--- src/rtl/sipo_pkg.sv ---
// Shared definitions for the serial link: default word width, bit-order
// selectors and the serializer state encoding.
package sipo_pkg;

    localparam int WIDTH_C     = 8;
    localparam bit MSB_FIRST_C = 1'b1;
    localparam bit LSB_FIRST_C = 1'b0;

    typedef enum logic {
        IDLE  = 1'b0,
        SHIFT = 1'b1
    } state_e;

endpackage

--- src/rtl/piso_serializer.sv ---
// Parallel-in/serial-out stage with a one-word holding buffer so consecutive
// words stream without an idle cycle between frames.
module piso_serializer
    import sipo_pkg::*;
#(
    parameter int WIDTH     = WIDTH_C,
    parameter bit MSB_FIRST = MSB_FIRST_C
) (
    input  logic             clk,
    input  logic             arst_n,
    input  logic [WIDTH-1:0] par_data_i,
    input  logic             par_valid_i,
    output logic             par_ready_o,
    input  logic             ser_en_i,
    output logic             ser_data_o,
    output logic             ser_valid_o,
    output logic             ser_last_o,
    output logic             busy_o
);

    localparam int              CW       = $clog2(WIDTH);
    localparam logic [CW-1:0]   LAST_CNT = CW'(WIDTH - 1);

    state_e           r_state;
    logic [WIDTH-1:0] r_shift;
    logic [WIDTH-1:0] r_hold;
    logic             r_hold_full;
    logic             r_ready;
    logic [CW-1:0]    r_cnt;

    state_e           w_state_nxt;
    logic [WIDTH-1:0] w_shift_nxt;
    logic [WIDTH-1:0] w_hold_nxt;
    logic             w_hold_full_nxt;
    logic [CW-1:0]    w_cnt_nxt;
    logic [WIDTH-1:0] w_shifted;
    logic             w_accept;
    logic             w_last;
    logic             w_retire;

    assign w_accept  = par_valid_i & r_ready;
    assign w_last    = (r_cnt == LAST_CNT);
    assign w_retire  = (r_state == SHIFT) & ser_en_i & w_last;
    assign w_shifted = MSB_FIRST ? {r_shift[WIDTH-2:0], 1'b0} : {1'b0, r_shift[WIDTH-1:1]};

    // NOTE: every next-state signal gets a default first, so no path leaves it unassigned (no latch).
    always_comb begin
        w_state_nxt     = r_state;
        w_shift_nxt     = r_shift;
        w_hold_nxt      = r_hold;
        w_hold_full_nxt = r_hold_full;
        w_cnt_nxt       = r_cnt;

        case (r_state)
            IDLE: begin
                if (w_accept) begin
                    w_shift_nxt = par_data_i;
                    w_cnt_nxt   = '0;
                    w_state_nxt = SHIFT;
                end
            end
            SHIFT: begin
                if (ser_en_i && w_last) begin
                    w_cnt_nxt = '0;
                    if (r_hold_full) begin
                        w_shift_nxt     = r_hold;
                        w_hold_full_nxt = 1'b0;
                    end else if (w_accept) begin
                        w_shift_nxt = par_data_i;
                    end else begin
                        w_shift_nxt = '0;
                        w_state_nxt = IDLE;
                    end
                end else if (ser_en_i) begin
                    w_shift_nxt = w_shifted;
                    w_cnt_nxt   = r_cnt + CW'(1);
                end
                // A word arriving while the last bit retires bypasses the buffer.
                if (w_accept && !w_retire) begin
                    w_hold_nxt      = par_data_i;
                    w_hold_full_nxt = 1'b1;
                end
            end
            default: w_state_nxt = IDLE;
        endcase
    end

    // NOTE: state registers use non-blocking assignments so all flops update together at the edge.
    always_ff @(posedge clk or negedge arst_n) begin
        if (!arst_n) begin
            r_state     <= IDLE;
            r_shift     <= '0;
            r_hold      <= '0;
            r_hold_full <= 1'b0;
            r_ready     <= 1'b1;
            r_cnt       <= '0;
        end else begin
            r_state     <= w_state_nxt;
            r_shift     <= w_shift_nxt;
            r_hold      <= w_hold_nxt;
            r_hold_full <= w_hold_full_nxt;
            r_ready     <= ~w_hold_full_nxt;
            r_cnt       <= w_cnt_nxt;
        end
    end

    assign par_ready_o = r_ready;
    assign ser_data_o  = MSB_FIRST ? r_shift[WIDTH-1] : r_shift[0];
    assign ser_valid_o = (r_state == SHIFT);
    assign ser_last_o  = (r_state == SHIFT) & w_last;
    assign busy_o      = (r_state == SHIFT) | r_hold_full;

endmodule
--- config.mk ---
export PLATFORM = asap7
export DESIGN_NAME = piso_serializer
export DESIGN_NICKNAME = d
export VERILOG_FILES = /design/src/rtl/sipo_pkg.sv /design/src/rtl/piso_serializer.sv
export SDC_FILE = /design/constraint.sdc
export NUM_CORES = 1
export LEC_CHECK = 0
export BUFFER_PORTS_ARGS = -buffer_cell BUFx4_ASAP7_75t_R
export CAP_MARGIN = 15
export CORE_MARGIN = 1
export CORE_UTILIZATION = 30
export CORNER = TC
export DETAILED_ROUTE_END_ITERATION = 16
export SLEW_MARGIN = 10
export SYNTH_ARGS = -nofsm -noshare
export SYNTH_HDL_FRONTEND = slang
export SYNTH_SLANG_ARGS = --single-unit
--- constraint.sdc ---
# times in ps, capacitances in fF
create_clock -name clk -period 210 [get_ports clk]
set_input_delay 42 -clock clk [delete_from_list [all_inputs] [get_ports clk]]
set_output_delay 42 -clock clk [all_outputs]
set_load 2 [all_outputs]
# --- Word-level counts from Yosys, hierarchy flattened ---
# Cells that the tools add are included.
word_totals:
  regBits: 22
  latchBits: 0
  ramBits: 0
  mem_bits_ro: 0
  input_bits: 12
  output_inout_bits: 5
  elab_cells: 39
  memories: 0
op_classes:
  addsub: 1
  mul: 0
  n_div: 0
  magnitude_cmp: 0
  eq_ne: 3
  n_shift: 0
  muxes: 17
  bitwise: 7
  n_reduce_logical: 5
op_table:
  columns: ["cell", "count"]
  rows:
  - ["8-bit 2-to-1 mux", 5]
  - ["8-bit one-hot mux with 2 select lines", 1]
  - ["3-bit 2-to-1 mux", 3]
  - ["1-bit 2-to-1 mux", 6]
  - ["3-bit one-hot mux with 2 select lines", 1]
  - ["1-bit AND", 4]
  - ["2-bit AND reduction", 2]
  - ["3-bit by 1-bit adder with 3-bit output (second input constant)", 1]
  - ["3-bit == test (second input constant)", 1]
  - ["3-bit by 2-bit != test with 1-bit output (second input constant)", 1]
  - ["1-bit logical AND", 2]
  - ["2-bit != test (second input constant)", 1]
  - ["1-bit inverter", 2]
  - ["1-bit one-hot mux with 2 select lines", 1]
  - ["1-bit logical NOT", 1]
  - ["1-bit bitwise OR", 1]

# --- Logic depth before layout (Yosys ltp) ---
# Gate-level depths: netlist (run 1).
depth:
  word_depth: 7
  ltp_mapped: 6

# --- Worst setup path after synthesis (run 1) ---
# No wires, ideal clock.
synth_timing:
  path_type: "reg2reg"
  start: "reg r_state, in the netlist ser_valid_o"
  end: "reg r_shift[1]"
  setup_time_ps: 8.5
  t_arrival_ps: 218.0
  required_ps: 201.5
  setup_slack_ps: -16.5
  path_stages_with_launch: 6
  n_path_buf: 1
  cell_sequence: "DFFASRHQNx1 INVx6 AND2x2 BUFx2 OR3x1 OA211x2"
synth_via:
  elab_chain_cells: 3
synth_lines:
  columns: ["element", "line", "text"]
  rows:
  - ["start: declaration", "piso_serializer.sv:24", "state_e r_state;"]
  - ["start signal: assignment", "piso_serializer.sv:98", "r_state <= w_state_nxt;"]
  - ["1-bit inverter", null, null]
  - ["2-bit != test (no source line)", null, null]
  - ["2-bit AND reduction (no source line)", null, null]
  - ["end signal: assignment", "piso_serializer.sv:99", "r_shift <= w_shift_nxt;"]
  - ["end: declaration", "piso_serializer.sv:25", "logic [WIDTH-1:0] r_shift;"]
# Several ways; a longest one is shown, not always the timed one.
# A chain may end at the register's enable or synchronous reset.

# --- Final worst setup path (run 1) ---
layout_timing:
  start: "reg r_cnt[0]"
  end: "out ser_last_o"
layout_via:
  elab_chain_cells: 2
layout_lines:
  columns: ["element", "line", "text"]
  rows:
  - ["start: declaration", "piso_serializer.sv:29", "logic [CW-1:0] r_cnt;"]
  - ["start signal: assignment", "piso_serializer.sv:103", "r_cnt <= w_cnt_nxt;"]
  - ["3-bit == test", "piso_serializer.sv:42", "assign w_last = (r_cnt == LAST_CNT);"]
  - ["1-bit AND", "piso_serializer.sv:110", "assign ser_last_o = (r_state == SHIFT) & w_last;"]
  - ["end: declaration", "piso_serializer.sv:17", "output logic ser_last_o,"]
# No other way between the ends.

==> results of run 1 <==
[metrics by stage]
stage                     TNS, ps  hold WS [ps]  setup WS, ps  utilization [%]  cell area (um2)
after floorplan            -171.4         15.33        -11.88                -            22.35
after global placement     -367.8         54.85        -21.78            39.05            26.30
after detailed placement   -400.0         54.60        -23.72            39.05            26.30
after CTS                  -433.0         10.62        -37.92            42.12            28.37
after global routing       -665.2         8.567        -45.33            43.64            29.39
final                      -520.1         8.174        -37.62            43.64            29.39
[area by class of cell]
class | count | area [um2]
sequential | 22 | 8.340
tap | 60 | 1.750
timing repair buffer | 51 | 5.468
inverter | 24 | 1.152
fill | 350 | 37.97
multi-input combinational | 92 | 11.50
clock buffer | 3 | 0.2187
tie | 22 | 0.9623
[worst paths after layout]
kind | start | end | slack, ps | cells after the start
min | arst_n | r_shift[7] | 8 | 2
min in group clk | par_data_i[0] | r_shift[0] | 35 | 3
max | r_cnt[0] | ser_last_o | -38 | 4
max in group asynchronous | arst_n | par_ready_o | 156 | 2
min reg2reg | r_hold[0] | r_hold[0] | 72 | 2
max reg2reg | r_cnt[1] | r_shift[6] | -35 | 5
[flip-flops by register name (all words and copies together) (netlist names)]
name,cells
par_ready_o,1
r_cnt,3
r_hold,8
r_hold_full,1
r_shift,8
ser_valid_o,1
[power breakdown]
part | total (mW) | switching, mW | internal [mW] | leakage (nW)
clock | 0.0520 | 0.0370 | 0.0150 | 0.205
sequential | 0.0856 | 0.00195 | 0.0837 | 3.53
combinational | 0.0233 | 0.0130 | 0.0103 | 27.3
total | 0.161 | 0.0519 | 0.109 | 31.0
[what timing repair did]
item | 4_1_cts | 5_1_grt
cloned | 0 | 2
setup endpoints to repair | 25 | 26
resized for setup | 14 | 13
hold endpoints to repair | 21 | 0
pin swaps | 8 | 12
setup buffers | 15 | 4
hold buffers | 1 | 0
[cell families after synthesis]
kind of cell	Yosys count	synth area share [%]
compound gates	46	31.37
other cells	1	0.2078
flops	22	39.61
simple gates	44	19.53
buf+inv	34	9.280
[layout by cell type (no fill, tap or decap), drive strengths merged]
master     synthesis  final
BUF               10     54
AND4               1      1
AO32               1      1
NOR2               9      9
AO21               9      9
AOI21              2      2
DFFASRHQN         22     22
OA211              7      7
AND3               4      5
OA31               8      8
AO211              7      7
NAND2              5      5
NOR3               1      1
AND2               3      3
OA21              11     11
OR3               21     22
INV               24     24
TIEHI              1     22
OAI22              1      1
[layer usage]
layer  global-route usage (%)  wire [um]
M2                      11.21        171
M3                      10.31        230
M4                      1.264         31
M5                      1.393         14
M6                          0          0
M7                          0          0
==> impl_metrics.yaml, run 1 <==
status:
  outcome: "complete, but fails checks"
  violations: "setup timing"
timing:
  grt_setup_unrepaired: "true"
  final_max_slew_viol_count: 0
  skew_ps: 4.634
  setup_violations: 23
  max_slew_margin_pct: 77.05
  tightest_slew_ps: 73.44
  hold_viol: 0
  finalCriticalPeriod_ps: 247.6
  setup_slack_ps: -37.62
  post-route-period-util_pct: 117.9
  clock.fmax_ghz: 4.038
floorplan:
  fp.dieW_um: 10.38
  initial_core_util_pct: 31.26
  core-area_um2: 67.36
  ioPinCount: 17
  fp.dieH_um: 10.38
  rows: 30
  dieArea_um2: 107.7
setup_path:
  cp_data_arrival_time_ps: 206
  worst-path-buf-inv: 2
  path_max_fanout: 2
  crit_path_max_incr_delay_ps: 75
  crit_path_end_kind: "output pin"
  cp_cell_sequence: "NOR3x2 > BUFx6f > AND2x4 > BUFx6f"
  worstSetupPathType: "register to output pin"
  cp.required_ps: 168
  cp_slowest_cell: "DFFASRHQNx1"
  critPathLaunchType: "register"
  crit_family: "flip-flops"
  worst_path_most_repeated_cell: "BUFx6f"
synthesis:
  yosys_warnings: 1
  postSynthAreaPerCell_um2: 0.1432
  synth_area_um2: 21.05
  ys_ff_latch: 22
  synthFlopType: "DFFASRHQNx1"
  synth_seq_area_share_pct: 39.61
  synth_cell_types: 26
  yosysTopAreaCell: "DFFASRHQNx1"
  syn_inst: 147
  async_reset_ff_share_pct: 100.0
  synthTopCellsByArea: "DFFASRHQNx1, OR3x1, OA31x2"
  netlist.area_leader.share_pct: 39.61
  synthTopCellsByCount: "DFFASRHQNx1, INVx1, OR3x1, OA21x2, AO21x1"
clock_network:
  htree_levels: 1
  clockRootBuffer: "BUFx2"
  clkTransAtPathRegs_ps: 37
  cts_buffer_depth: 2
  cts_tree: "done"
  clk_latency_ps: 48
  clkSinkCount: 22
  cts_buffers: 3
pwr:
  power_leakage_nw: 31.03
  power.total_mw: 0.1609
  p_per_area_nw_per_um2: 5476
  ir_drop_v: 0.001759
final_layout:
  drive_gt1_share_pct: 47.20
  diodes: 0
  layout.nets: 228
  syn_to_final_growth_pct: 39.61
  fin_cells: 274
global_route:
  grt_pass1_vias: 1495
  grt_max_degree: 23
  grt_pass1_wl_um: 711
  grt-ovfl-total: 0
  grt.total_usage_pct: 4.995
detailed_routing:
  routed_via_density: 6.007
  routed_wl_um: 447
  drt_first_iter_violations: 53
  wl_per_cell_um: 1.631
  drtPass1Iterations: 2
  postRouteAntennaNets: 0
  vias: 1646
  route.detailed.drc: 0
placed_design:
  place_inst: 250
  port_buffers: 16
  hpwl_um: 307.6
  routabilityCongestion: 0.4851
run:
  max_cap_viol_count: 0
min_path:
  hp-class: "input port to async pin"
Power figures use the tool's default switching activity.
==> run 2: changes to the inputs <==
--- a/config.mk
+++ b/config.mk
@@ -5,12 +5,13 @@
 export SDC_FILE = /design/constraint.sdc
 export NUM_CORES = 1
 export LEC_CHECK = 0
-export BUFFER_PORTS_ARGS = -buffer_cell BUFx4_ASAP7_75t_R
+export BUFFER_PORTS_ARGS = -buffer_cell BUFx2_ASAP7_75t_R
 export CAP_MARGIN = 15
 export CORE_MARGIN = 1
 export CORE_UTILIZATION = 30
 export CORNER = TC
 export DETAILED_ROUTE_END_ITERATION = 16
+export REMOVE_ABC_BUFFERS = 1
 export SLEW_MARGIN = 10
 export SYNTH_ARGS = -nofsm -noshare
 export SYNTH_HDL_FRONTEND = slang
==> run 2 against run 1 <==
Compared with the run above:
- via count down 5.8%
- register-to-register slack better by 2 ps
- die area unchanged
- the run still ends with setup timing unresolved
- non-clock buffer count down 2
- largest power group unchanged
- final cell count down 0.73%
- clock-buffer cell count unchanged
==> impl_metrics.yaml, run 2 (same netlist as run 1, synthesis figures left out) <==
pwr:
  seqPwrFrac_pct: 54.2
  swShare_pct: 32.03
  p_switching_mw: 0.05063
  power_leakage_nw: 29.65
  ir_drop_v: 0.002087
  p_comb_share_pct: 13.7
  p_int_mw: 0.1074
  p_per_area_nw_per_um2: 5517
  power.total_mw: 0.1581
  pwr-share-clk_pct: 32.1
final_layout:
  seq_area_um2: 8.340
  layout.nets: 226
  diodes: 0
  fin_util_pct: 42.53
  syn_to_final_growth_pct: 36.08
  reg.largest.list: "r_hold (8), r_shift (8), r_cnt (3)"
  layout_commonest_cell: "BUFx3"
  final.fill_count: 334
  mostFrequentLayoutCells: "BUFx3, INVx1, DFFASRHQNx1, TIEHIx1, OR3x1"
  multi_input_area_um2: 11.27
  drive_gt1_share_pct: 46.23
floorplan:
  initial_core_util_pct: 31.26
  fp.dieH_um: 10.38
  ioPinCount: 17
  core-area_um2: 67.36
  fp.dieW_um: 10.38
  dieArea_um2: 107.7
  rows: 30
timing:
  tightest_slew_ps: 98.94
  whs_ps: 2.407
  max_slew_margin_pct: 69.08
  post-route-period-util_pct: 119.8
  hold_viol: 0
  final_max_slew_viol_count: 0
  grt_setup_unrepaired: "true"
  clock.fmax_ghz: 3.976
  finalCriticalPeriod_ps: 251.5
  setup_violations: 22
  skew_ps: 4.604
  setup_slack_ps: -41.50
min_path:
  hp-class: "input port to async pin"
detailed_routing:
  wl_per_cell_um: 1.529
  vias: 1551
  routed_via_density: 5.702
  drtPass1Iterations: 2
  route.detailed.drc: 0
  routed_wl_um: 416
  drt_first_iter_violations: 8
  postRouteAntennaNets: 0
placed_design:
  hpwl_um: 297.8
  routabilityCongestion: 0.4974
  port_buffers: 16
  pre_cts_ws_ps: -21.20
setup_path:
  cp.required_ps: 168
  crit_path_max_incr_delay_ps: 75
  path_max_fanout: 3
  cp_data_arrival_time_ps: 210
  worstSetupPathType: "register to output pin"
  cp_cell_sequence: "NOR3x1 > BUFx3 > AND2x4 > BUFx6f"
  crit_path_end_kind: "output pin"
  critPathLaunchType: "register"
  cp_slowest_cell: "DFFASRHQNx1"
clock_network:
  clkTransAtPathRegs_ps: 36
  cts_buffer_depth: 2
  htree_levels: 1
  cts_buffers: 3
  clk_latency_ps: 47
  clockRootBuffer: "BUFx2"
  clkSinkCount: 22
  cts_tree: "done"
global_route:
  grt_pass1_wl_um: 682
  grt_pass1_vias: 1496
  grt.total_usage_pct: 4.800
  grt_max_degree: 23
  grt-ovfl-total: 0
status:
  violations: "setup timing"
  outcome: "complete, but fails checks"
run:
  max_cap_viol_count: 0
-- run 2: stage by stage --
stage,std cells,setup TNS (ps),instance area [um2]
finish,272,-554.6,28.65
global route,272,-662.1,28.65
CTS,269,-551.5,28.14
detailed placement,252,-230.4,25.88
global placement,252,-202.0,25.88
floorplan,158,-554.5,21.16
-- run 2: layout make-up --
class / count / area share [%]
multi-input cells: 92 / 39.34
flip-flops and latches: 22 / 29.11
repair buffers: 49 / 17.35
well taps: 60 / 6.107
inverters: 24 / 3.969
tie cells: 22 / 3.359
clock buffers: 3 / 0.7634
-- run 2: worst max-delay path, delay by kind of cell, from the launching register on --
| family | cells | cell delay (ps) |
|---|---|---|
| buffers and inverters | 2 | 41 |
| and+or+nand+nor | 2 | 45 |
| DFF | 1 | 75 |
-- run 2: path summary, 6_finish.rpt --
kind                        startpoint     endpoint  slack, ps  cells past startpoint
max in group asynchronous       arst_n  par_ready_o        156                      1
setup / recovery              r_cnt[1]   ser_last_o        -42                      4
min in group clk           par_valid_i  ser_valid_o         18                      2
hold reg to reg              r_hold[0]    r_hold[0]         71                      2
hold / removal                  arst_n   r_shift[2]          2                      1
setup reg to reg              r_cnt[2]   r_shift[0]        -34                      7
-- run 2: timing repair --
action,CTS,global route
cloned,3,1
pin swaps,15,14
setup buffers,11,3
hold buffers,0,0
resized for setup,22,7
setup endpoints to repair,22,22
-- run 2: power by group through the flow --
stage,Combinational [mW],Clock (mW),Sequential [mW]
2_1_floorplan,0.0102,0,0.0885
3_3_place_gp,0.0211,0,0.0886
3_5_place_dp,0.0211,0,0.0886
4_1_cts,0.0216,0.0522,0.0856
5_1_grt,0.0232,0.0553,0.0857
6_report,0.0216,0.0508,0.0857
-- run 2: metal layers --
metal  GRT usage [%]  vias up  routed length, um
M1                 -      616                  -
M2             10.38      854                165
M3             10.36       65                218
M4             1.004       16                 20
M5             1.393        0                 12
M6                 0        0                  0
M7                 0        -                  0
==> run 3: changes to the inputs <==
--- a/config.mk
+++ b/config.mk
@@ -8,9 +8,11 @@
 export BUFFER_PORTS_ARGS = -buffer_cell BUFx2_ASAP7_75t_R
 export CAP_MARGIN = 15
 export CORE_MARGIN = 1
-export CORE_UTILIZATION = 30
+export CORE_UTILIZATION = 53
 export CORNER = TC
 export DETAILED_ROUTE_END_ITERATION = 16
+export GPL_TIMING_DRIVEN = 0
+export PLACE_DENSITY_LB_ADDON = 0.3
 export REMOVE_ABC_BUFFERS = 1
 export SLEW_MARGIN = 10
 export SYNTH_ARGS = -nofsm -noshare
==> run 3 against run 2 <==
Compared with the run above:
- the flow still finishes with violations (setup timing)
- register-to-register slack worse by 3 ps
- via count is 6.4% lower
- routed wire length shrank 9.1%
==> impl_metrics.yaml, run 3 (same netlist as run 1, synthesis figures left out) <==
timing:
  final_max_slew_viol_count: 0
  setup_slack_ps: -36.88
  post-route-period-util_pct: 117.6
  tightest_slew_ps: 96.84
  finalCriticalPeriod_ps: 246.9
  fin_setup_tns_ps: -454.3
  skew_ps: 3.774
  grt_setup_unrepaired: "true"
  max_slew_margin_pct: 69.74
  setup_violations: 19
  clock.fmax_ghz: 4.051
  hold_viol: 0
placed_design:
  routabilityCongestion: 0.4866
  hpwl_um: 279.7
  port_buffers: 16
  place_inst: 220
  pre_cts_ws_ps: -82.53
run:
  max_cap_viol_count: 0
detailed_routing:
  drt_first_iter_violations: 14
  drtPass1Iterations: 3
  routed_via_density: 6.148
  postRouteAntennaNets: 0
  vias: 1451
  route.detailed.drc: 0
  wl_per_cell_um: 1.602
  routed_wl_um: 378
final_layout:
  final.fill_count: 203
  layout.nets: 203
  multi_input_area_um2: 11.05
  reg.largest.list: "r_hold (8), r_shift (8), r_cnt (3)"
  seq_area_um2: 8.340
  fin_cells: 236
  fin_util_pct: 66.27
  diodes: 0
  syn_to_final_growth_pct: 22.43
  mostFrequentLayoutCells: "INVx1, DFFASRHQNx1, TIEHIx1"
  drive_gt1_share_pct: 40.00
clock_network:
  cts_buffer_depth: 2
  clkTransAtPathRegs_ps: 37
  cts_buffers: 3
  cts_tree: "done"
  clk_latency_ps: 48
  clockRootBuffer: "BUFx2"
  htree_levels: 1
  clkSinkCount: 22
floorplan:
  initial_core_util_pct: 54.12
  core-area_um2: 38.90
  ioPinCount: 17
  rows: 23
  fp.dieW_um: 8.302
  fp.dieH_um: 8.302
  dieArea_um2: 68.92
pwr:
  p_per_area_nw_per_um2: 6758
  power.total_mw: 0.1742
  power_leakage_nw: 23.54
  ir_drop_v: 0.002553
setup_path:
  cp_data_arrival_time_ps: 293
  reg2reg_depth: 5
  worstSetupPathType: "register to register"
  reg2reg_slack_ps: -37
  startpoint: "r_cnt[2]"
  path_max_fanout: 8
  crit_path_end_kind: "register"
  critPathLaunchType: "register"
  rr_endpoint: "r_shift[7]"
  cp.required_ps: 256
  r2r-start: "r_cnt[2]"
global_route:
  grt_max_degree: 23
  grt_pass1_vias: 1413
  grt_pass1_wl_um: 617
  grt-ovfl-total: 0
  grt.total_usage_pct: 7.035
min_path:
  hp-class: "input port to async pin"
status:
  violations: "setup timing"
  outcome: "complete, but fails checks"
## run 3: what timing repair did
item / 4_1_cts / 5_1_grt
setup buffers: 10 / 1
pin swaps: 3 / 3
hold buffers: 1 / 0
gates cloned: 0 / 0
endpoints found under the setup margin: 26 / 23
resized for setup: 8 / 7
endpoints found under the hold margin: 10 / 0
## run 3: routing by layer
metal / wire length [um] / vias to the layer above / track usage [%]
M1: - / 568 / -
M2: 130 / 789 / 14.25
M3: 195 / 77 / 14.81
M4: 30 / 17 / 1.646
M5: 21 / 0 / 3.716
M6: 0 / 0 / 0
M7: 0 / - / 0
## run 3: worst max-delay path: stages (launching register included)
cell and delay (ps):
DFFASRHQNx1 81, BUFx3 29, OR3x1 30, OA31x2 39
AO211x2 29, OA211x2 35
## run 3: where the power goes
group / switching (mW) / total (mW) / leakage, nW / internal, mW
clock network: 0.0379 / 0.0687 / 0.443 / 0.0307
registers: 0.00198 / 0.0857 / 3.53 / 0.0837
logic: 0.0123 / 0.0199 / 19.6 / 0.00759
## run 3: area by class of cell
type                       count  area share [%]
multi-input combinational     90           42.87
sequential                    22           32.35
timing repair buffer          28           9.898
tap                           46           5.204
inverter                      24           4.412
tie                           22           3.733
clock buffer                   4           1.527
## run 3: metrics by stage
stage / hold WS (ps) / area [um2]
final: 13.22 / 25.78
after global routing: 9.796 / 25.78
after CTS: 11.23 / 25.34
after detailed placement: 60.10 / 23.66
after global placement: 59.68 / 23.66
after floorplan: 15.33 / 21.16
## run 3: worst max-delay path by stage
stage	cells past startpoint	to	slack, ps
6_report	5	r_shift[7]	-37
5_1_grt	4	ser_last_o	-42
4_1_cts	5	r_shift[7]	-36
3_5_place_dp	4	r_shift[7]	-83
3_3_place_gp	4	r_shift[5]	-76
2_1_floorplan	4	r_shift[1]	-56
